## src/rtl/regfile_pkg.sv

```systemverilog
// Shared definitions for the register-file access controller: default
// widths, FSM state encoding and command-record layout.
package regfile_pkg;

   localparam int DATA_W_DEF     = 16;
   localparam int ADDR_W_DEF     = 3;
   localparam int FIFO_DEPTH_DEF = 4;

   // Command record is {wr, addr, data}, wr in the MSB.
   localparam int CMD_WR_W = 1;

   typedef enum logic [2:0] {
      ST_IDLE     = 3'd0,
      ST_ISSUE_WR = 3'd1,
      ST_ISSUE_RD = 3'd2,
      ST_CAPTURE  = 3'd3,
      ST_RESP     = 3'd4
   } state_t;

   // Total width of one queued command record.
   function automatic int cmd_width(input int data_w, input int addr_w);
      return CMD_WR_W + addr_w + data_w;
   endfunction

endpackage

```

## src/rtl/regfile_cmd_fifo.sv

```systemverilog
// Command queue: power-of-two depth, pointers carry one extra wrap bit so
// full and empty are told apart without an occupancy counter.
module regfile_cmd_fifo #(
   parameter int WIDTH = 20,
   parameter int DEPTH = 4
) (
   input  logic             i_clk,
   input  logic             i_rst_n,
   input  logic             i_push,
   input  logic [WIDTH-1:0] i_push_data,
   input  logic             i_pop,
   output logic [WIDTH-1:0] o_pop_data,
   output logic             o_full,
   output logic             o_empty
);

   localparam int PTR_W = $clog2(DEPTH);
   localparam logic [PTR_W:0] PTR_ONE = {{PTR_W{1'b0}}, 1'b1};

   logic [PTR_W:0]   r_wr_ptr;
   logic [PTR_W:0]   r_rd_ptr;
   logic [WIDTH-1:0] r_mem [DEPTH];
   logic             w_push;
   logic             w_pop;

   // A push while full or a pop while empty is dropped here, so callers may
   // present raw requests.
   assign w_push     = i_push && !o_full;
   assign w_pop      = i_pop && !o_empty;
   assign o_empty    = (r_wr_ptr == r_rd_ptr);
   assign o_full     = (r_wr_ptr[PTR_W] != r_rd_ptr[PTR_W]) &&
                       (r_wr_ptr[PTR_W-1:0] == r_rd_ptr[PTR_W-1:0]);
   assign o_pop_data = r_mem[r_rd_ptr[PTR_W-1:0]];

   // Pointer update; wrap is implicit in the PTR_W+1 bit arithmetic.
   always_ff @(posedge i_clk or negedge i_rst_n) begin
      if (!i_rst_n) begin
         r_wr_ptr <= '0;
         r_rd_ptr <= '0;
      end else begin
         if (w_push) r_wr_ptr <= r_wr_ptr + PTR_ONE;
         if (w_pop)  r_rd_ptr <= r_rd_ptr + PTR_ONE;
      end
   end

   // Storage needs no reset: entries are unreachable once the pointers clear.
   always_ff @(posedge i_clk) begin
      if (w_push) r_mem[r_wr_ptr[PTR_W-1:0]] <= i_push_data;
   end

endmodule

```

## src/rtl/regfile_access_ctrl.sv

```systemverilog
// Register-file access controller. Commands are queued, then executed one
// at a time in acceptance order; reads hold their response until taken.
//
// Handshakes: a transfer happens on a rising edge where valid && ready.
// Valid, once raised by a producer, stays high with stable payload until
// the transfer; ready may change freely and never depends on valid.
module regfile_access_ctrl
   import regfile_pkg::*;
#(
   parameter int DATA_W     = DATA_W_DEF,
   parameter int ADDR_W     = ADDR_W_DEF,
   parameter int FIFO_DEPTH = FIFO_DEPTH_DEF
) (
   input  logic              CLK,
   input  logic              RST,
   input  logic              Req_Valid,
   output logic              Req_Ready,
   input  logic              Req_Wr,
   input  logic [ADDR_W-1:0] Req_Addr,
   input  logic [DATA_W-1:0] Req_Data,
   output logic              Rsp_Valid,
   input  logic              Rsp_Ready,
   output logic [DATA_W-1:0] Rsp_Data,
   output logic              RF_WrEn,
   output logic              RF_RdEn,
   output logic [ADDR_W-1:0] RF_Address,
   output logic [DATA_W-1:0] RF_WrData,
   input  logic [DATA_W-1:0] RF_RdData,
   output logic              Busy,
   output logic [2:0]        o_dbg_state
);

   localparam int CMD_W = cmd_width(DATA_W, ADDR_W);

   state_t            r_state;
   logic              r_cap_wait;
   logic              r_rsp_valid;
   logic [DATA_W-1:0] r_rsp_data;
   logic              r_rf_wren;
   logic              r_rf_rden;
   logic [ADDR_W-1:0] r_rf_address;
   logic [DATA_W-1:0] r_rf_wrdata;

   logic [CMD_W-1:0]  w_push_data;
   logic [CMD_W-1:0]  w_head;
   logic              w_full;
   logic              w_empty;
   logic              w_pop;
   logic              w_head_wr;
   logic [ADDR_W-1:0] w_head_addr;
   logic [DATA_W-1:0] w_head_data;

   assign w_push_data = {Req_Wr, Req_Addr, Req_Data};
   assign w_head_wr   = w_head[CMD_W-1];
   assign w_head_addr = w_head[DATA_W +: ADDR_W];
   assign w_head_data = w_head[DATA_W-1:0];

   // Only IDLE consumes; a fresh push into an empty queue is seen next cycle.
   assign w_pop = (r_state == ST_IDLE) && !w_empty;

   regfile_cmd_fifo #(
      .WIDTH (CMD_W),
      .DEPTH (FIFO_DEPTH)
   ) u_cmd_fifo (
      .i_clk       (CLK),
      .i_rst_n     (RST),
      .i_push      (Req_Valid),
      .i_push_data (w_push_data),
      .i_pop       (w_pop),
      .o_pop_data  (w_head),
      .o_full      (w_full),
      .o_empty     (w_empty)
   );

   assign Req_Ready   = !w_full;
   assign Busy        = !w_empty || (r_state != ST_IDLE);
   assign Rsp_Valid   = r_rsp_valid;
   assign Rsp_Data    = r_rsp_data;
   assign RF_WrEn     = r_rf_wren;
   assign RF_RdEn     = r_rf_rden;
   assign RF_Address  = r_rf_address;
   assign RF_WrData   = r_rf_wrdata;
   assign o_dbg_state = r_state;

   // Command FSM with registered RF and response outputs.
   always_ff @(posedge CLK or negedge RST) begin
      if (!RST) begin
         r_state      <= ST_IDLE;
         r_cap_wait   <= 1'b0;
         r_rsp_valid  <= 1'b0;
         r_rsp_data   <= '0;
         r_rf_wren    <= 1'b0;
         r_rf_rden    <= 1'b0;
         r_rf_address <= '0;
         r_rf_wrdata  <= '0;
      end else begin
         case (r_state)
            ST_IDLE: begin
               if (!w_empty) begin
                  r_rf_address <= w_head_addr;
                  r_rf_wrdata  <= w_head_data;
                  if (w_head_wr) begin
                     r_rf_wren <= 1'b1;
                     r_state   <= ST_ISSUE_WR;
                  end else begin
                     r_rf_rden <= 1'b1;
                     r_state   <= ST_ISSUE_RD;
                  end
               end
            end
            ST_ISSUE_WR: begin
               r_rf_wren <= 1'b0;
               r_state   <= ST_IDLE;
            end
            ST_ISSUE_RD: begin
               r_rf_rden  <= 1'b0;
               r_cap_wait <= 1'b1;
               r_state    <= ST_CAPTURE;
            end
            ST_CAPTURE: begin
               // First cycle lets the RF output register settle after the
               // RdEn edge; the second cycle takes the data.
               if (r_cap_wait) begin
                  r_cap_wait <= 1'b0;
               end else begin
                  r_rsp_data  <= RF_RdData;
                  r_rsp_valid <= 1'b1;
                  r_state     <= ST_RESP;
               end
            end
            ST_RESP: begin
               if (Rsp_Ready) begin
                  r_rsp_valid <= 1'b0;
                  r_state     <= ST_IDLE;
               end
            end
            default: r_state <= ST_IDLE;
         endcase
      end
   end

endmodule

```

## config.mk

```make
export PLATFORM = ihp-sg13g2
export DESIGN_NAME = regfile_access_ctrl
export DESIGN_NICKNAME = d
export VERILOG_FILES = /design/src/rtl/regfile_pkg.sv /design/src/rtl/regfile_cmd_fifo.sv /design/src/rtl/regfile_access_ctrl.sv
export SDC_FILE = /design/constraint.sdc
export NUM_CORES = 1
export LEC_CHECK = 0
export BUFFER_PORTS_ARGS = -buffer_cell sg13g2_buf_4
export CORE_AREA = 20 20 155 158
export CTS_BUF_LIST = sg13g2_buf_2 sg13g2_buf_4 sg13g2_buf_8
export CTS_CLUSTER_SIZE = 4
export DETAILED_ROUTE_END_ITERATION = 16
export DIE_AREA = 0 0 175 178
export PLACE_DENSITY = 0.86
export SYNTH_ARGS = -nofsm -noshare
export SYNTH_HDL_FRONTEND = slang
export SYNTH_SLANG_ARGS = --single-unit
```

## constraint.sdc

```tcl
create_clock -name CLK -period 1.45 [get_ports CLK]
set_clock_uncertainty 0.2 [all_clocks]
set_input_delay 0.29 -clock CLK [delete_from_list [all_inputs] [get_ports CLK]]
set_output_delay 0.29 -clock CLK [all_outputs]
set_load 0.05 [all_outputs]
```

## ihp-sg13g2_excerpts/config.mk

```make
# From ihp-sg13g2/config.mk (excerpt)
# The design's config.mk overrides what is set with ?=.
export DONT_USE_CELLS += \
sg13g2_lgcp_1 \
sg13g2_sighold \
sg13g2_slgcp_1 \
sg13g2_dfrbp_2
export MIN_ROUTING_LAYER    ?= Metal2
export MAX_ROUTING_LAYER    ?= Metal5
```

## ihp-sg13g2_excerpts/tech.lef

```lef
# From ihp-sg13g2/lef/sg13g2_tech.lef (excerpt)
LAYER Metal2
  TYPE ROUTING ;
  DIRECTION VERTICAL ;
  PITCH 0.48 ;
  WIDTH 0.20 ;
END Metal2
LAYER Metal3
  TYPE ROUTING ;
  DIRECTION HORIZONTAL ;
  PITCH 0.42 ;
  WIDTH 0.20 ;
END Metal3
LAYER Metal4
  TYPE ROUTING ;
  DIRECTION VERTICAL ;
  PITCH 0.48 ;
  WIDTH 0.20 ;
END Metal4
LAYER Metal5
  TYPE ROUTING ;
  DIRECTION HORIZONTAL ;
  PITCH 0.42 ;
  WIDTH 0.20 ;
END Metal5
# From ihp-sg13g2/lef/sg13g2_stdcell.lef (excerpt)
SITE CoreSite
  CLASS CORE ;
  SIZE 0.48 BY 3.78 ;
END CoreSite
```

## ihp-sg13g2_excerpts/setRC.tcl

```tcl
# From ihp-sg13g2/setRC.tcl (excerpt)
# Resistance in kohm and capacitance in pF, per um of wire. Final timing uses extracted values instead.
set_layer_rc -layer Metal2 -resistance 2.53519E-03 -capacitance 1.69121E-04
set_layer_rc -layer Metal3 -resistance 1.54329E-03 -capacitance 1.82832E-04
set_layer_rc -layer Metal4 -resistance 6.31424E-04 -capacitance 1.66454E-04
set_layer_rc -layer Metal5 -resistance 6.84051E-04 -capacitance 8.57431E-05
set_wire_rc -signal -resistance 2.07259E-03 -capacitance 1.73072E-04
set_wire_rc -clock -resistance 2.48603E-03 -capacitance 1.44812E-04
```

## ihp-sg13g2_excerpts/cells.lib

```liberty
/* Parts of the Liberty data used for synthesis and timing (excerpt, values as in the source).
   Cells: for some kinds of gate, the type with the most instances after synthesis of run 1. Some
   cells of the worst setup path after synthesis of run 1 are included. Delay tables are given for
   some arcs of that path. Further tables are examples, with their first few index points only.
   Other cells, attributes and tables are omitted. */
/* ihp-sg13g2/lib/sg13g2_stdcell_typ_1p20V_25C.lib */
library (sg13g2_stdcell_typ_1p20V_25C) {
  delay_model : table_lookup;
  capacitive_load_unit (1,pf);
  leakage_power_unit : "1pW";
  time_unit : "1ns";
  voltage_unit : "1V";
  nom_temperature : 25;
  nom_voltage : 1.2;
  operating_conditions (sg13g2_stdcell_typ_1p20V_25C) {
    process : 1;
    temperature : 25;
    voltage : 1.2;
  }
  power_lut_template (POWER_7x7ds1) {
    variable_1 : input_transition_time;
    variable_2 : total_output_net_capacitance;
  }
  lu_table_template (TIMING_DELAY_7x7ds1) {
    variable_1 : input_net_transition;
    variable_2 : total_output_net_capacitance;
  }
  power_lut_template (passive_POWER_7x1ds1) {
    variable_1 : input_transition_time;
  }
  cell (sg13g2_buf_4) {
    area : 14.5152;
    pin (X) {
      direction : "output";
      function : "A";
      timing () {
        related_pin : "A";
        timing_sense : positive_unate;
        timing_type : combinational;
        cell_fall (TIMING_DELAY_7x7ds1) {
          index_1 ("0.0186, 0.0966, 0.174, 0.3294, 0.6408, 1.263, 2.5074");
          index_2 ("0.001, 0.0936, 0.156, 0.2592, 0.432, 0.72, 1.2");
          values ( \
            "0.0624446, 0.126646, 0.162059, 0.219971, 0.3164, 0.47678, 0.744084", \
            "0.0998451, 0.165055, 0.200625, 0.258456, 0.354944, 0.515315, 0.782426", \
            "0.124525, 0.191821, 0.227359, 0.285247, 0.381483, 0.541902, 0.809068", \
            "0.159644, 0.231784, 0.267445, 0.325087, 0.421314, 0.581694, 0.848629", \
            "0.206049, 0.287523, 0.324136, 0.381138, 0.476863, 0.636349, 0.903047", \
            "0.260422, 0.356317, 0.393672, 0.451581, 0.546171, 0.704788, 0.970741", \
            "0.316414, 0.433542, 0.476436, 0.536923, 0.632485, 0.792146, 1.05667" \
          );
        }
      }
    }
    pin (A) {
      direction : "input";
      capacitance : 0.00370215;
    }
  }
  cell (sg13g2_buf_8) {
    area : 23.5872;
    cell_leakage_power : 692.69;
    pin (X) {
      direction : "output";
      function : "A";
    }
    pin (A) {
      direction : "input";
      capacitance : 0.00856578;
    }
  }
  cell (sg13g2_dfrbpq_1) {
    area : 48.9888;
    cell_leakage_power : 510.516;
    pin (Q) {
      direction : "output";
      function : "IQ";
    }
    pin (CLK) {
      direction : "input";
      capacitance : 0.00276968;
      internal_power () {
        rise_power (passive_POWER_7x1ds1) {
          index_1 ("0.0186, 0.0966, 0.174");
          values ( \
            "0.0110468, 0.0106605, 0.0106869" \
          );
        }
      }
    }
    pin (D) {
      direction : "input";
      capacitance : 0.00141962;
    }
    pin (RESET_B) {
      direction : "input";
      capacitance : 0.00508666;
    }
    ff (IQ,IQN) {
      clear : "RESET_B'";
      clocked_on : "CLK";
      next_state : "D";
    }
  }
  cell (sg13g2_mux2_1) {
    area : 18.144;
    cell_leakage_power : 246.339;
    pin (X) {
      direction : "output";
      function : "(!S*A0)+(S*A1)";
      internal_power () {
        related_pin : "S";
        rise_power (POWER_7x7ds1) {
          index_1 ("0.0186, 0.0966");
          index_2 ("0.001, 0.0234, 0.039");
          values ( \
            "0.00907677, 0.00945737, 0.00948487", \
            "0.00898543, 0.00934673, 0.00940513" \
          );
        }
      }
    }
    pin (A0) {
      direction : "input";
      capacitance : 0.00278055;
    }
    pin (A1) {
      direction : "input";
      capacitance : 0.00288461;
    }
    pin (S) {
      direction : "input";
      capacitance : 0.00505031;
    }
  }
  cell (sg13g2_nand2b_1) {
    area : 9.072;
    pin (Y) {
      direction : "output";
      function : "!(!A_N*B)";
      timing () {
        related_pin : "B";
        timing_sense : negative_unate;
        timing_type : combinational;
        cell_fall (TIMING_DELAY_7x7ds1) {
          index_1 ("0.0186, 0.0966, 0.174, 0.3294, 0.6408, 1.263, 2.5074");
          index_2 ("0.001, 0.0234, 0.039, 0.0648, 0.108, 0.18, 0.3");
          values ( \
            "0.0378554, 0.132506, 0.196462, 0.302053, 0.478916, 0.773413, 1.26427", \
            "0.0611691, 0.167966, 0.232847, 0.338875, 0.515902, 0.81089, 1.30158", \
            "0.0754259, 0.198831, 0.266945, 0.37446, 0.551809, 0.846785, 1.33795", \
            "0.0940075, 0.24977, 0.326231, 0.441276, 0.622631, 0.918241, 1.40941", \
            "0.118875, 0.329258, 0.423382, 0.556032, 0.754215, 1.0608, 1.55492", \
            "0.15409, 0.447406, 0.570418, 0.737968, 0.97323, 1.31611, 1.83709", \
            "0.205912, 0.609021, 0.783527, 1.00924, 1.31097, 1.72908, 2.32408" \
          );
        }
      }
    }
    pin (A_N) {
      direction : "input";
      capacitance : 0.00224218;
    }
    pin (B) {
      direction : "input";
      capacitance : 0.00302537;
    }
  }
  cell (sg13g2_nor3_1) {
    area : 9.072;
    pin (Y) {
      direction : "output";
      function : "!(A+B+C)";
      timing () {
        related_pin : "B";
        timing_sense : negative_unate;
        timing_type : combinational;
        cell_rise (TIMING_DELAY_7x7ds1) {
          index_1 ("0.0186, 0.0966, 0.174, 0.3294, 0.6408, 1.263, 2.5074");
          index_2 ("0.001, 0.0234, 0.039, 0.0648, 0.108, 0.18, 0.3");
          values ( \
            "0.0713288, 0.270165, 0.406929, 0.632144, 1.00944, 1.63824, 2.68612", \
            "0.0964829, 0.298894, 0.436026, 0.66196, 1.03993, 1.66866, 2.71678", \
            "0.112423, 0.325133, 0.462346, 0.688677, 1.06671, 1.69619, 2.74478", \
            "0.133441, 0.375226, 0.51581, 0.743072, 1.12124, 1.75103, 2.80035", \
            "0.161297, 0.45986, 0.614888, 0.851935, 1.23404, 1.86441, 2.91316", \
            "0.203621, 0.587076, 0.772111, 1.03961, 1.44614, 2.08793, 3.13766", \
            "0.268895, 0.768212, 1.00489, 1.33168, 1.80298, 2.50073, 3.58586" \
          );
        }
      }
    }
    pin (A) {
      direction : "input";
      capacitance : 0.00301098;
    }
    pin (B) {
      direction : "input";
      capacitance : 0.00302226;
    }
    pin (C) {
      direction : "input";
      capacitance : 0.00289876;
    }
  }
}
```

[Yosys cells after proc, flatten, opt, wreduce, memory -nomap -nowiden]
Memories as Yosys holds them, arrays and structs flattened.
Cells that the tools add are included.
Cells by class
  equality and inequality tests: 12
  add/sub/neg operators: 2
  multiplexer cells: 17
  reduce and logical (&&, ||, !) cells: 19
  bitwise operators: 2
Operators by type and width (number)
  $pmux W3 S4: 1
  $reduce_and A3 Y1: 4
  $mux W3: 3
  $mux W1: 8
  $ne A2 B2 Y1 const B: 4
  $pmux W1 S2: 4
  $reduce_bool A2 Y1: 4
  $add A3 B1 Y3 const B: 2
  $eq A3 B2 Y1 const B: 2
  $logic_and A1 B1 Y1: 4
  $reduce_and A2 Y1: 2
  $eq A3 B1 Y1 const B: 1
  $eq A3 B3 Y1: 1
  $eq A3 B3 Y1 const B: 1
  $logic_not A3 Y1: 1
  $reduce_bool A3 Y1: 1
  $eq A2 B2 Y1: 1
  $logic_not A1 Y1: 2
  $mux W2: 1
  $ne A2 B1 Y1 const B: 1
  $not A1 Y1: 2
  $logic_or A1 B1 Y1: 1
  $ne A1 B1 Y1: 1
Storage, ports and cells
  RAM bits: 80
  flip-flop bits (word level): 48
  word-level logic and storage cells: 63
  memories kept: 1
  bits of input ports: 40
  output and inout bits: 43
Memories
  u_cmd_fifo.r_mem: depth 4, bits a word 20, read ports 1, clocked after memory_dff 0, wr ports 1, RTL line regfile_cmd_fifo.sv:22  | logic [WIDTH-1:0] r_mem [DEPTH];

[Logic depth before layout (Yosys ltp)]
Gate-level depths: netlist of run 1.
  depth in word-level cells: 6
  gate-level depth with buffers: 7
  mapped depth without buffers: 4

[Hierarchy]
A second synthesis of run 1 with hierarchy kept.
Unflattened totals
  cell total of the unflattened synthesis: 345
  area total of the unflattened synthesis: 9995.5 um^2
By module, submodules not included
  regfile_cmd_fifo: area each 6872.9 um^2, sequential area each 4213.0 um^2, instances 1, cells an instance 233
  regfile_access_ctrl: area each 3122.5 um^2, sequential area each 2057.5 um^2, instances 1, cells an instance 112

[Worst setup path before layout of run 1]
Ideal clock, no wire load.
  kind: reg2out
  start: reg r_state[2] (netlist: o_dbg_state[2])
  end: out Busy
  required time: 0.960 ns
  arrival: 0.873 ns
  path slack: 0.087 ns
  stages on the path, launching flop included: 4
  path through: dfrbpq_1 -> buf_4 -> nor3_1 -> nand2b_1
On the way
  cells in the longest elaborated chain, start to end: 2
RTL lines
  start: declaration: RTL line regfile_access_ctrl.sv:35  | state_t r_state;
  start signal: assignment: RTL line regfile_access_ctrl.sv:88  | r_state <= ST_IDLE;
  start signal: assignment: RTL line regfile_access_ctrl.sv:104  | r_state <= ST_ISSUE_WR;
  start signal: assignment: RTL line regfile_access_ctrl.sv:107  | r_state <= ST_ISSUE_RD;
  $reduce_bool A3 Y1: RTL line regfile_access_ctrl.sv:76  | assign Busy = !w_empty || (r_state != ST_IDLE);
  $logic_or A1 B1 Y1: RTL line regfile_access_ctrl.sv:76
  end: declaration: RTL line regfile_access_ctrl.sv:29  | output logic Busy,
No other way between the ends.

[Final worst setup path of run 1]
  start: reg u_cmd_fifo.r_wr_ptr[1]
  end: out Req_Ready
On the way
  cells in the longest elaborated chain, start to end: 3
RTL lines
  start: declaration: RTL line regfile_cmd_fifo.sv:20  | logic [PTR_W:0] r_wr_ptr;
  start signal: assignment: RTL line regfile_cmd_fifo.sv:41  | if (w_push) r_wr_ptr <= r_wr_ptr + PTR_ONE;
  $eq A2 B2 Y1: RTL line regfile_cmd_fifo.sv:32  | (r_wr_ptr[PTR_W-1:0] == r_rd_ptr[PTR_W-1:0]);
  $logic_and A1 B1 Y1: RTL line regfile_cmd_fifo.sv:31  | assign o_full = (r_wr_ptr[PTR_W] != r_rd_ptr[PTR_W]) &&
  $logic_not A1 Y1: RTL line regfile_access_ctrl.sv:75  | assign Req_Ready = !w_full;
  end: declaration: RTL line regfile_access_ctrl.sv:17  | output logic Req_Ready,
No other way between the ends.

[Cells and area after synthesis of run 1, for the excerpt's cell types]
Cells by type
  dfrbpq_1: number 128, total area 6270.6 um^2
  mux2_1: number 115, total area 2086.6 um^2
  buf_8: number 9, total area 212.3 um^2
  buf_4: number 6, total area 87.1 um^2
  nand2b_1: number 4, total area 36.3 um^2
  nor3_1: number 1, total area 9.1 um^2
  other types (21): number 75, total area 1308.1 um^2
  total: number 338, total area 10010.0 um^2

[Worst setup path after synthesis of run 1, arc by arc]
Ideal clock, no wire load.
Launch
  kind: reg2out
  launch clock arrival: 0.0000 ns
Arc by arc
  dfrbpq_1: arc CLK to Q, transitions rise to fall, slew at the input 0.0000 ns, load 0.0536 pF, cell delay 0.2669 ns
  buf_4: arc A to X, transitions fall to fall, slew at the input 0.1684 ns, load 0.0240 pF, cell delay 0.1394 ns
  nor3_1: arc B to Y, transitions fall to rise, slew at the input 0.0386 ns, load 0.0093 pF, cell delay 0.1522 ns
  nand2b_1: arc B to Y, transitions rise to fall, slew at the input 0.1780 ns, load 0.0500 pF, cell delay 0.3144 ns
End of the path
  arrival: 0.8729 ns
  required time: 0.9600 ns
  path slack: 0.0871 ns

==> results of run 1 <==
[where the power goes]
part / switching [uW] / internal, uW
registers: 713 / 7300
logic: 2710 / 3340
clock network: 1020 / 1640
[cell type report]
| class | instances | area, um^2 |
|---|---|---|
| clock buffer | 49 | 856 |
| fill | 572 | 4060 |
| inverter | 9 | 50.8 |
| multi-input combinational | 179 | 3350 |
| sequential | 128 | 6280 |
| tie | 80 | 581 |
| timing repair buffer | 175 | 2610 |
[state kept, by name, summed over array words and instances, names as in the netlist, 3 cells and up]
signal	cells
u_cmd_fifo.r_rd_ptr	3
RF_Address	3
RF_WrData	16
u_cmd_fifo.r_wr_ptr	3
u_cmd_fifo.r_mem	80
Rsp_Data	16
o_dbg_state	3
[worst reg2reg max path, delay by kind of cell (launching register included)]
kind                   cells  stage delay, ns
buffers and inverters      6            0.67
and+or+nand+nor            1            0.24
DFF                        1            0.20
muxes                      1            0.16
[through the flow]
stage                     setup slack [ns]  area [um^2]  instances
after global placement              0.0412        11900        519
after global routing                -0.287        13700        620
final                               -0.216        13700        620
after CTS                           -0.196        13500        614
after detailed placement           -0.0161        11900        519
after floorplan                     0.0871        10600        417
[worst max-delay path by stage]
stage	start	endpoint	slack (ns)	depth (start not counted)
2_1_floorplan	o_dbg_state[2]$_DFFE_PN0P_	Busy	0.09	3
3_3_place_gp	u_cmd_fifo.r_rd_ptr[1]$_DFFE_PN0P_	RF_WrData[9]$_DFFE_PN0P_	0.04	5
3_5_place_dp	u_cmd_fifo.r_wr_ptr[1]$_DFFE_PN0P_	u_cmd_fifo.r_mem[3][6]$_DFFE_PP_	-0.02	5
4_1_cts	u_cmd_fifo.r_wr_ptr[1]$_DFFE_PN0P_	Busy	-0.20	4
5_1_grt	u_cmd_fifo.r_rd_ptr[1]$_DFFE_PN0P_	Busy	-0.29	4
6_report	u_cmd_fifo.r_wr_ptr[1]$_DFFE_PN0P_	Req_Ready	-0.22	5
[what timing repair did]
item / CTS / global route
setup endpoints to repair: 39 / 105
pin swaps: 3 / 4
setup buffers: 7 / 6
resized for setup: 23 / 22
hold endpoints to repair: 105 / 0
hold buffers: 39 / 0
[cell families after synthesis]
kind of cell           Yosys count  synth area share [%]
multiplexers                   135                  28.5
buffers and inverters           30                  3.99
other                            1                0.0725
flip-flops                     128                  62.6
XOR/XNOR                         8                  1.16
AO/OA/AOI/OAI                    8                 0.797
AND/OR/NAND/NOR                 28                  2.88
[layer usage]
metal   global-route usage (%)  wire length, um
Metal2                    22.7            10800
Metal3                    12.5             8130
Metal4                   0.605              896
Metal5                       0               31
[cell usage after synthesis (all sizes together)]
cell type | count | share of area, %
nor4 | 3 | 0.54
nor2 | 5 | 0.36
nand3 | 5 | 0.45
a22oi | 2 | 0.22
o21ai | 3 | 0.27
mux4 | 20 | 7.6
a21o | 1 | 0.13
mux2 | 115 | 21
inv | 9 | 0.49
tiehi | 1 | 0.073
a21oi | 2 | 0.18
or2 | 1 | 0.091
nand3b | 1 | 0.13
buf | 21 | 3.5
nand2 | 4 | 0.29
dfrbpq | 128 | 63
and3 | 1 | 0.13
nand2b | 4 | 0.36
nor3 | 3 | 0.42
nand4 | 1 | 0.11
xor2 | 3 | 0.44
xnor2 | 5 | 0.73
==> tab_implementation.tex, run 1 <==
\begin{tabular}{lr}
\hline
Metric & Value \\
\hline
\multicolumn{2}{l}{\textbf{Synthesis}} \\
Synth unique cells & 27 \\
Warnings from Yosys & 1 \\
Count of state elements after synthesis & 128 \\
Netlist area before placement & 10000 um\^{}2 \\
Synthesized instance count & 338 \\
Average cell area after synthesis & 29.6 um\^{}2 \\
Part of the Yosys area used for sequential elements & 62.6\% \\
\multicolumn{2}{l}{\textbf{Clock network}} \\
Clock Pin Slew Worst Setup and Hold Paths & approximately 0.040 ns \\
Root Buffer Master & sg13g2\_buf\_4 \\
Sinks on the clock net & 128 \\
TritonCTS clock tree & done \\
Number of CTS-inserted buffers & 49 \\
Clock Latency Late Sink & roughly 0.43 ns \\
Maximum level of the CTS H-tree & 5 \\
Largest buffer count on any clock path & 3 \\
\multicolumn{2}{l}{\textbf{Route}} \\
Detailed-route vias per instance & 6.11 \\
Wire length reported by the detailed router & 19900 um \\
Drt drc & 0 \\
Number of vias in the routed layout & 3789 \\
DRT Pass-1 Iters & 5 \\
Initial drt markers & between 200 and 300 \\
DR WL/cell & 32.0 um \\
Post-route ant nets & 0 \\
\multicolumn{2}{l}{\textbf{Worst setup path}} \\
Cell class contributing the biggest share of worst-path delay & buffers and inverters \\
Worst EP arrival & 1.18 ns \\
Kind of start point of the critical path & flip-flop \\
Total buffers and inverters traversed by the critical path & 3 \\
Capture point of the worst reg-to-reg path & u\_cmd\_fifo.r\_mem[2][15]\$\_DFFE\_PP\_ \\
Cell at the slowest stage of the critical path & sg13g2\_dfrbpq\_2 \\
Origin of the critical flop-to-flop path & u\_cmd\_fifo.r\_wr\_ptr[1]\$\_DFFE\_PN0P\_ \\
Crit path max fanout & 2 \\
Number of cell instances on the worst register-to-register path & 8 \\
Peak per-stage delay on the critical path & 0.20 ns \\
Reg2reg setup slack & -0.12 ns \\
Nature of the critical path endpoint & output pin \\
Critical path required time & around 0.96 ns \\
Critical path start-end classification & reg -> out \\
Chain of cells forming the critical path & xnor2\_1 > buf\_1 > and3\_2 > inv\_2 > buf\_8 \\
\multicolumn{2}{l}{\textbf{STA}} \\
Number of max-fanout violations in the final report & 1 \\
Clock period minus final worst setup slack & 1.67 ns \\
Hold slack final & 0.105 ns \\
Final total negative setup slack & -4.17 ns \\
Worst Tran Pin Value & 0.282 ns \\
Achievable clock frequency & 0.600 GHz \\
Relative slew margins & 88.7\% \\
Total of endpoints with negative setup slack in the final report & 84 \\
Pins over their slew limit & 0 \\
Setup repair after global routing missed its margin & true \\
Number of endpoints with negative hold slack in the final report & 0 \\
Post-route fraction of the period consumed by the critical path & 115\% \\
Final WS setup & -0.216 ns \\
\multicolumn{2}{l}{\textbf{Die}} \\
Core footprint & 17800 um\^{}2 \\
Initial cell density of the core & between 50\% and 60\% \\
I/O pin cnt & 83 \\
Width of the die & 175 um \\
Die area & $\sim$31000 um\^{}2 \\
Core Rows & 35 \\
Vertical die dimension & approximately 180 um \\
Tap cell count & 0 \\
\multicolumn{2}{l}{\textbf{Power and ir drop}} \\
Leak Pwr & 0.402 uW \\
Pwr/cell area & 1220 nW/um\^{}2 \\
Overall power consumption & 16700 uW \\
Worst vdd rail ir drop & 8.19 mV \\
\multicolumn{2}{l}{\textbf{Global route}} \\
Initial antenna violation count & 0 \\
Pin count of the biggest net entering global routing & 17 \\
Number of global-route vias before repair & 4082 \\
Grt ovf & 0 \\
First-pass GRT wire length & 30000 um \\
Total track usage & 8.61\% \\
\multicolumn{2}{l}{\textbf{Layout}} \\
Most common cell after layout, fill and taps aside & sg13g2\_dfrbpq\_1 \\
Commonest cells after routing, fill and taps aside & sg13g2\_dfrbpq\_1, sg13g2\_mux2\_1, sg13g2\_buf\_4 \\
Synth-to-Final Area Change & 37.1\% \\
Net count, final & 662 \\
Share of post-route cells with drive strength above 1 & 28.4\% \\
Post-layout utilization of the core & 77.2\% \\
Antenna diode count & 0 \\
\multicolumn{2}{l}{\textbf{Hold path}} \\
Startpoint of the lowest-slack hold path & RF\_WrEn\$\_DFFE\_PN0P\_ \\
Hold EP & RF\_WrEn\$\_DFFE\_PN0P\_ \\
Path type of the worst min-delay path & reg -> reg \\
Hold Crit Depth & 2 \\
\multicolumn{2}{l}{\textbf{Flow run}} \\
Max\_cap viols & 0 \\
\multicolumn{2}{l}{\textbf{Placement}} \\
DP HPWL & 12500 um \\
Placer congestion estimate & 0.539 \\
Port buffer count & 82 \\
\multicolumn{2}{l}{\textbf{Outcome}} \\
Failing checks & max-fanout violations, negative setup slack \\
Run status & finished, violations left \\
\hline
\end{tabular}
Power figures use the tool's default switching activity.
==> run 2: changes to the inputs <==
--- a/config.mk
+++ b/config.mk
@@ -11,7 +11,7 @@
 export CTS_CLUSTER_SIZE = 4
 export DETAILED_ROUTE_END_ITERATION = 16
 export DIE_AREA = 0 0 175 178
-export PLACE_DENSITY = 0.86
+export PLACE_DENSITY = 0.8
 export SYNTH_ARGS = -nofsm -noshare
 export SYNTH_HDL_FRONTEND = slang
 export SYNTH_SLANG_ARGS = --single-unit
==> run 2 against run 1 <==
The run still ends with max-fanout violations, negative setup slack unresolved. Clock power down 2%. Power decreased by 0.50%. Register-to-register slack lost 0.02 ns. Critical path depth fell by 1. Via count down 6.4%. Utilization up 0.38 points. Maximum frequency rose by 0.97%. Sequential power about the same. Sequential cell count is the same. Final area is 0.49% higher. Worst hold slack got worse by 0.017 ns. Largest power group unchanged. Highest routed layer is now Metal4.
==> tab_implementation.tex, run 2 (synthesis gave the netlist of run 1 again) <==
\begin{tabular}{lr}
\hline
Metric & Value \\
\hline
\multicolumn{2}{l}{\textbf{Outcome}} \\
Run status & finished, violations left (unchanged) \\
Failing checks & max-fanout violations, negative setup slack (unchanged) \\
\multicolumn{2}{l}{\textbf{Worst setup path}} \\
Kind of start point of the critical path & flip-flop (unchanged) \\
Worst EP arrival & 1.16 ns (was 1.18 ns) \\
Origin of the critical flop-to-flop path & u\_cmd\_fifo.r\_wr\_ptr[1]\$\_DFFE\_PN0P\_ (unchanged) \\
Worst setup path startpoint & u\_cmd\_fifo.r\_wr\_ptr[0]\$\_DFFE\_PN0P\_ (was u\_cmd\_fifo.r\_wr\_ptr[1]\$\_DFFE\_PN0P\_) \\
Chain of cells forming the critical path & xnor2\_1 > nand3b\_1 > nand2b\_2 > buf\_8 (was xnor2\_1 > buf\_1 > and3\_2 > inv\_2 > buf\_8) \\
Critical path start-end classification & reg -> out (unchanged) \\
Nature of the critical path endpoint & output pin (unchanged) \\
Capture point of the worst reg-to-reg path & u\_cmd\_fifo.r\_mem[2][18]\$\_DFFE\_PP\_ (was u\_cmd\_fifo.r\_mem[2][15]\$\_DFFE\_PP\_) \\
Crit path max fanout & 2 (unchanged) \\
Number of cell instances on the worst register-to-register path & 8 (unchanged) \\
Peak per-stage delay on the critical path & 0.20 ns (about the same) \\
Cell at the slowest stage of the critical path & sg13g2\_dfrbpq\_2 (unchanged) \\
Reg2reg setup slack & -0.14 ns (was -0.12 ns) \\
Critical path endpoint & Busy (was Req\_Ready) \\
Critical path required time & 0.96 ns (about the same) \\
\multicolumn{2}{l}{\textbf{Flow run}} \\
Max\_cap viols & 0 (unchanged) \\
\multicolumn{2}{l}{\textbf{Clock network}} \\
Largest buffer count on any clock path & 3 (unchanged) \\
Maximum level of the CTS H-tree & 5 (unchanged) \\
Number of CTS-inserted buffers & 49 (unchanged) \\
Sinks on the clock net & 128 (unchanged) \\
TritonCTS clock tree & done (unchanged) \\
Clock Latency Late Sink & 0.42 ns (was 0.43 ns) \\
Root Buffer Master & sg13g2\_buf\_4 (unchanged) \\
Clock Pin Slew Worst Setup and Hold Paths & 0.04 ns (about the same) \\
\multicolumn{2}{l}{\textbf{Die}} \\
Core footprint & 17800 um\^{}2 (unchanged) \\
Core Rows & 35 (unchanged) \\
Vertical die dimension & 178 um (unchanged) \\
Tap cell count & 0 (unchanged) \\
Width of the die & 175 um (unchanged) \\
I/O pin cnt & 83 (unchanged) \\
Die area & 31200 um\^{}2 (unchanged) \\
Initial cell density of the core & 56.3\% (unchanged) \\
\multicolumn{2}{l}{\textbf{Placement}} \\
DP HPWL & 12500 um (about the same) \\
Placer congestion estimate & 0.518 (was 0.539) \\
Port buffer count & 82 (unchanged) \\
\# placed instances & 519 (unchanged) \\
\multicolumn{2}{l}{\textbf{Global route}} \\
Initial antenna violation count & 0 (unchanged) \\
Routing usage on Metal3 & 12.0\% (was 12.5\%) \\
Grt ovf & 0 (unchanged) \\
Layer carrying the most global-route usage & Metal2 (unchanged) \\
Pin count of the biggest net entering global routing & 17 (unchanged) \\
Grt Metal4 use & 0.0738\% (was 0.605\%) \\
First-pass GRT wire length & 27400 um (was 30000 um) \\
Number of global-route vias before repair & 3876 (was 4082) \\
Total track usage & 7.87\% (was 8.61\%) \\
Metal2 track demand over resource & 20.5\% (was 22.7\%) \\
\multicolumn{2}{l}{\textbf{Route}} \\
Post-route ant nets & 0 (unchanged) \\
Initial drt markers & 140 (was 254) \\
DR WL/cell & 29.7 um (was 32.0 um) \\
Wire length reported by the detailed router & 18600 um (was 19900 um) \\
Drt drc & 0 (unchanged) \\
Number of vias in the routed layout & 3545 (was 3789) \\
Detailed-route vias per instance & 5.65 (was 6.11) \\
DRT Pass-1 Iters & 4 (was 5) \\
\multicolumn{2}{l}{\textbf{Layout}} \\
Net count, final & 669 (was 662) \\
Antenna diode count & 0 (unchanged) \\
Share of post-route cells with drive strength above 1 & 28.4\% (about the same) \\
Synth-to-Final Area Change & 37.8\% (was 37.1\%) \\
Commonest cells after routing, fill and taps aside & sg13g2\_dfrbpq\_1, sg13g2\_buf\_4, sg13g2\_mux2\_1 (was sg13g2\_dfrbpq\_1, sg13g2\_mux2\_1, sg13g2\_buf\_4) \\
Most common cell after layout, fill and taps aside & sg13g2\_dfrbpq\_1 (unchanged) \\
Non-filler cells in the finished layout & 627 (was 620) \\
Max reg flops & 80 (unchanged) \\
\multicolumn{2}{l}{\textbf{STA}} \\
Number of max-fanout violations in the final report & 1 (unchanged) \\
Setup repair after global routing missed its margin & true (unchanged) \\
Worst Tran Pin Value & 0.301 ns (was 0.282 ns) \\
Hold slack final & 0.0879 ns (was 0.105 ns) \\
Pins over their slew limit & 0 (unchanged) \\
Post-route fraction of the period consumed by the critical path & 114\% (was 115\%) \\
Achievable clock frequency & 0.606 GHz (was 0.600 GHz) \\
Relative slew margins & 88.0\% (was 88.7\%) \\
Final WS setup & -0.200 ns (was -0.216 ns) \\
Number of endpoints with negative hold slack in the final report & 0 (unchanged) \\
Total of endpoints with negative setup slack in the final report & 80 (was 84) \\
Clock period minus final worst setup slack & 1.65 ns (was 1.67 ns) \\
\multicolumn{2}{l}{\textbf{Power and ir drop}} \\
Pwr/cell area & 1210 nW/um\^{}2 (was 1220 nW/um\^{}2) \\
Leak Pwr & 0.389 uW (was 0.402 uW) \\
Worst vdd rail ir drop & 10.8 mV (was 8.19 mV) \\
\multicolumn{2}{l}{\textbf{Hold path}} \\
Path type of the worst min-delay path & reg -> reg (unchanged) \\
\hline
\end{tabular}
## run 2: cell count changes in the layout (fill, tap and decap cells not counted), sizes merged
| cell | change |
|---|---|
| buf | +7 |
## run 2: layout make-up
class | instances | area (um^2)
fill | 612 | 3990
tie | 80 | 581
clock buffer | 49 | 856
sequential | 128 | 6280
timing repair buffer | 182 | 2680
multi-input combinational | 179 | 3350
inverter | 9 | 50.8
## run 2: worst min-delay path by stage
stage / slack, ns / startpoint / to / cells past startpoint
after detailed placement: 0.08 / RF_WrEn$_DFFE_PN0P_ / RF_WrEn$_DFFE_PN0P_ / 2
after floorplan: 0.07 / u_cmd_fifo.r_wr_ptr[2]$_DFFE_PN0P_ / u_cmd_fifo.r_wr_ptr[2]$_DFFE_PN0P_ / 1
final: 0.09 / RF_WrEn$_DFFE_PN0P_ / RF_WrEn$_DFFE_PN0P_ / 2
after global placement: 0.08 / u_cmd_fifo.r_wr_ptr[2]$_DFFE_PN0P_ / u_cmd_fifo.r_wr_ptr[2]$_DFFE_PN0P_ / 1
after CTS: 0.09 / RF_WrEn$_DFFE_PN0P_ / RF_WrEn$_DFFE_PN0P_ / 2
after global routing: 0.12 / RF_WrEn$_DFFE_PN0P_ / RF_WrEn$_DFFE_PN0P_ / 2
## run 2: timing repair
item | CTS | global route
setup buffers | 5 | 15
hold buffers | 39 | 0
endpoints found under the setup margin | 2 | 80
pin swaps | 0 | 5
hold endpoints to repair | 107 | 0
gates resized for setup | 12 | 37
## run 2: metal layers
| layer | vias up | routed length (um) | part of all wire (%) |
|---|---|---|---|
| Metal4 | 0 | 511 | 2.7 |
| Metal1 | 1850 | - | - |
| Metal5 | - | 0 | 0 |
| Metal3 | 63 | 7820 | 42 |
| Metal2 | 1632 | 10300 | 55 |
## run 2: worst max-delay path: cells and delay by family, from the launching register on
family,cells,cell delay (ns)
xor gates and xnor gates,1,0.13
buffers and inverters,1,0.10
DFF,1,0.20
and+or+nand+nor,2,0.30
## run 2: where the power goes
part	switching, uW	total, uW	internal, uW
combinational	2600	6000	3400
sequential	711	8020	7310
clock	988	2620	1640
## run 2: stage by stage
| step | power (uW) | TNS [ns] | util (%) | setup WS (ns) | area [um^2] |
|---|---|---|---|---|---|
| after floorplan | 11900 | 0 | - | 0.0871 | 10600 |
| after global placement | 13200 | 0 | 66.5 | 0.0478 | 11800 |
| after detailed placement | 13400 | 0 | 66.5 | 0.0194 | 11800 |
| after CTS | 16200 | -0.322 | 75.4 | -0.178 | 13400 |
| after global routing | 17300 | -8.50 | 77.6 | -0.277 | 13800 |
| final | 16600 | -3.76 | 77.6 | -0.200 | 13800 |
==> run 3: changes to the inputs <==
--- a/config.mk
+++ b/config.mk
@@ -11,6 +11,7 @@
 export CTS_CLUSTER_SIZE = 4
 export DETAILED_ROUTE_END_ITERATION = 16
 export DIE_AREA = 0 0 175 178
+export MAX_ROUTING_LAYER = Metal4
 export PLACE_DENSITY = 0.8
 export SYNTH_ARGS = -nofsm -noshare
 export SYNTH_HDL_FRONTEND = slang
==> run 3 against run 2 <==
Sequential power barely moved. The flow still finishes with violations (max-fanout violations, negative setup slack). Register-to-register slack improved by 0.04 ns. Final area rose by 0.24%. Wire length rose by 1.7%. Critical path type unchanged.
==> tab_implementation.tex, run 3 (synthesis gave the netlist of run 1 again) <==
\begin{tabular}{lr}
\hline
Metric & Value \\
\hline
\multicolumn{2}{l}{\textbf{Outcome}} \\
Run status & finished, violations left (unchanged) \\
Failing checks & max-fanout violations, negative setup slack (unchanged) \\
\multicolumn{2}{l}{\textbf{STA}} \\
Pins over their slew limit & 0 (unchanged) \\
Worst Tran Pin Value & 0.282 ns (was 0.301 ns) \\
Number of endpoints with negative hold slack in the final report & 0 (unchanged) \\
Total of endpoints with negative setup slack in the final report & 82 (was 80) \\
Post-route fraction of the period consumed by the critical path & 117\% (was 114\%) \\
Hold slack final & 0.0893 ns (was 0.0879 ns) \\
Final total negative setup slack & -5.33 ns (was -3.76 ns) \\
Number of max-fanout violations in the final report & 1 (unchanged) \\
Relative slew margins & 88.8\% (was 88.0\%) \\
Final WS setup & -0.248 ns (was -0.200 ns) \\
Setup repair after global routing missed its margin & true (unchanged) \\
Achievable clock frequency & 0.589 GHz (was 0.606 GHz) \\
Clock period minus final worst setup slack & 1.70 ns (was 1.65 ns) \\
\multicolumn{2}{l}{\textbf{Flow run}} \\
Max\_cap viols & 0 (unchanged) \\
\multicolumn{2}{l}{\textbf{Placement}} \\
DP HPWL & 12500 um (unchanged) \\
\# placed instances & 519 (unchanged) \\
Port buffer count & 82 (unchanged) \\
Area after detailed placement & 11800 um\^{}2 (unchanged) \\
Placer congestion estimate & 0.641 (was 0.518) \\
\multicolumn{2}{l}{\textbf{Worst setup path}} \\
Number of cell instances on the worst register-to-register path & 9 (was 8) \\
Critical path endpoint & Busy (unchanged) \\
Reg2reg setup slack & -0.10 ns (was -0.14 ns) \\
Origin of the critical flop-to-flop path & u\_cmd\_fifo.r\_wr\_ptr[1]\$\_DFFE\_PN0P\_ (unchanged) \\
Kind of start point of the critical path & flip-flop (unchanged) \\
Critical path start-end classification & reg -> out (unchanged) \\
Critical path required time & 0.96 ns (about the same) \\
Capture point of the worst reg-to-reg path & u\_cmd\_fifo.r\_mem[1][3]\$\_DFFE\_PP\_ (was u\_cmd\_fifo.r\_mem[2][18]\$\_DFFE\_PP\_) \\
Worst EP arrival & 1.21 ns (was 1.16 ns) \\
Crit path max fanout & 2 (unchanged) \\
Worst setup path startpoint & u\_cmd\_fifo.r\_wr\_ptr[0]\$\_DFFE\_PN0P\_ (unchanged) \\
Nature of the critical path endpoint & output pin (unchanged) \\
\multicolumn{2}{l}{\textbf{Clock network}} \\
Number of CTS-inserted buffers & 49 (unchanged) \\
Clock Pin Slew Worst Setup and Hold Paths & 0.04 ns (about the same) \\
Root Buffer Master & sg13g2\_buf\_4 (unchanged) \\
Largest buffer count on any clock path & 3 (unchanged) \\
Clock Latency Late Sink & 0.44 ns (was 0.42 ns) \\
Sinks on the clock net & 128 (unchanged) \\
TritonCTS clock tree & done (unchanged) \\
Maximum level of the CTS H-tree & 5 (unchanged) \\
\multicolumn{2}{l}{\textbf{Layout}} \\
Non-filler cells in the finished layout & 627 (unchanged) \\
Cell area after layout & 13800 um\^{}2 (about the same) \\
Synth-to-Final Area Change & 38.1\% (was 37.8\%) \\
Most common cell after layout, fill and taps aside & sg13g2\_dfrbpq\_1 (unchanged) \\
Antenna diode count & 0 (unchanged) \\
Max reg flops & 80 (unchanged) \\
Net count, final & 669 (unchanged) \\
Commonest cells after routing, fill and taps aside & sg13g2\_dfrbpq\_1, sg13g2\_buf\_4, sg13g2\_mux2\_1 (unchanged) \\
Share of post-route cells with drive strength above 1 & 28.2\% (was 28.4\%) \\
\multicolumn{2}{l}{\textbf{Hold path}} \\
Hold Crit Depth & 2 (unchanged) \\
Path type of the worst min-delay path & reg -> reg (unchanged) \\
\multicolumn{2}{l}{\textbf{Route}} \\
WL Metal2 & 10600 um (was 10300 um) \\
Wire length reported by the detailed router & 18900 um (was 18600 um) \\
Number of vias in the routed layout & 3589 (was 3545) \\
DR WL/cell & 30.2 um (was 29.7 um) \\
Detailed-route vias per instance & 5.72 (was 5.65) \\
Initial drt markers & 146 (was 140) \\
WL Metal4 & 494 um (was 511 um) \\
Drt drc & 0 (unchanged) \\
WL Metal3 & 7840 um (was 7820 um) \\
Post-route ant nets & 0 (unchanged) \\
DRT Pass-1 Iters & 4 (unchanged) \\
\multicolumn{2}{l}{\textbf{Power and ir drop}} \\
Gate power share & 36.2\% (was 36.0\%) \\
Overall power consumption & 16700 uW (was 16600 uW) \\
Net Sw Power & 4340 uW (was 4300 uW) \\
Clk network pwr share & 15.8\% (about the same) \\
Part of the power in registers & 47.9\% (was 48.2\%) \\
Pwr/cell area & 1210 nW/um\^{}2 (about the same) \\
Worst vdd rail ir drop & 9.71 mV (was 10.8 mV) \\
Leak Pwr & 0.388 uW (was 0.389 uW) \\
Pint & 12400 uW (was 12300 uW) \\
Sw frac & 26.0\% (was 25.8\%) \\
\multicolumn{2}{l}{\textbf{Die}} \\
Die area & 31200 um\^{}2 (unchanged) \\
Width of the die & 175 um (unchanged) \\
Core footprint & 17800 um\^{}2 (unchanged) \\
Core Rows & 35 (unchanged) \\
Initial cell density of the core & 56.3\% (unchanged) \\
Tap cell count & 0 (unchanged) \\
I/O pin cnt & 83 (unchanged) \\
Vertical die dimension & 178 um (unchanged) \\
\multicolumn{2}{l}{\textbf{Global route}} \\
First-pass GRT wire length & 27500 um (was 27400 um) \\
Pin count of the biggest net entering global routing & 17 (unchanged) \\
Grt ovf & 0 (unchanged) \\
Initial antenna violation count & 0 (unchanged) \\
Total track usage & 11.0\% (was 7.87\%) \\
Number of global-route vias before repair & 3896 (was 3876) \\
\hline
\end{tabular}
==> run 3: layer usage <==
metal   global-route usage (%)  up-vias  share of wire, %
Metal5                       -        -                 0
Metal2                    20.5     1673                56
Metal3                    12.1       65                41
Metal1                       -     1851                 -
Metal4                  0.0738        0               2.6
==> run 3: power groups by stage <==
stage | Clock, uW | Sequential (uW) | Combinational (uW)
floorplan | 0 | 8680 | 3240
global placement | 0 | 7960 | 5290
detailed placement | 0 | 8020 | 5390
CTS | 2650 | 7990 | 5580
global route | 2840 | 8140 | 6390
finish | 2650 | 8010 | 6050
==> run 3: final cells by class <==
cell class / count / area, um^2
Clock buffer: 49 / 856
Fill cell: 608 / 3960
Inverter: 9 / 50.8
Multi-Input combinational cell: 179 / 3350
Sequential cell: 128 / 6280
Tie cell: 80 / 581
Timing Repair Buffer: 182 / 2710
==> run 3: worst min-delay path by stage <==
stage	start	end	slack, ns
floorplan	u_cmd_fifo.r_wr_ptr[2]$_DFFE_PN0P_	u_cmd_fifo.r_wr_ptr[2]$_DFFE_PN0P_	0.07
global placement	u_cmd_fifo.r_wr_ptr[2]$_DFFE_PN0P_	u_cmd_fifo.r_wr_ptr[2]$_DFFE_PN0P_	0.08
detailed placement	RF_WrEn$_DFFE_PN0P_	RF_WrEn$_DFFE_PN0P_	0.08
CTS	RF_WrEn$_DFFE_PN0P_	RF_WrEn$_DFFE_PN0P_	0.09
global route	RF_WrEn$_DFFE_PN0P_	RF_WrEn$_DFFE_PN0P_	0.12
finish	RF_WrEn$_DFFE_PN0P_	RF_WrEn$_DFFE_PN0P_	0.09
==> run 3: critical path, cell delays in order (launching register included) <==
cell and delay (ns):
sg13g2_dfrbpq_2 0.20, sg13g2_xnor2_1 0.13, sg13g2_nand3b_1 0.17, sg13g2_nand2b_2 0.16, sg13g2_buf_8 0.11
==> run 3: stage by stage <==
stage	setup WS, ns	utilization [%]
3_5_place_dp	0.0194	66.5
6_report	-0.248	77.7
2_1_floorplan	0.0871	-
3_3_place_gp	0.0478	66.5
4_1_cts	-0.178	75.4
5_1_grt	-0.349	77.7
==> run 3: repair_timing <==
action,CTS,global route
hold endpoints to repair,107,0
endpoints found under the setup margin,2,90
setup buffers,5,15
gates resized for setup,12,39
pin swaps,0,5
hold buffers,39,0
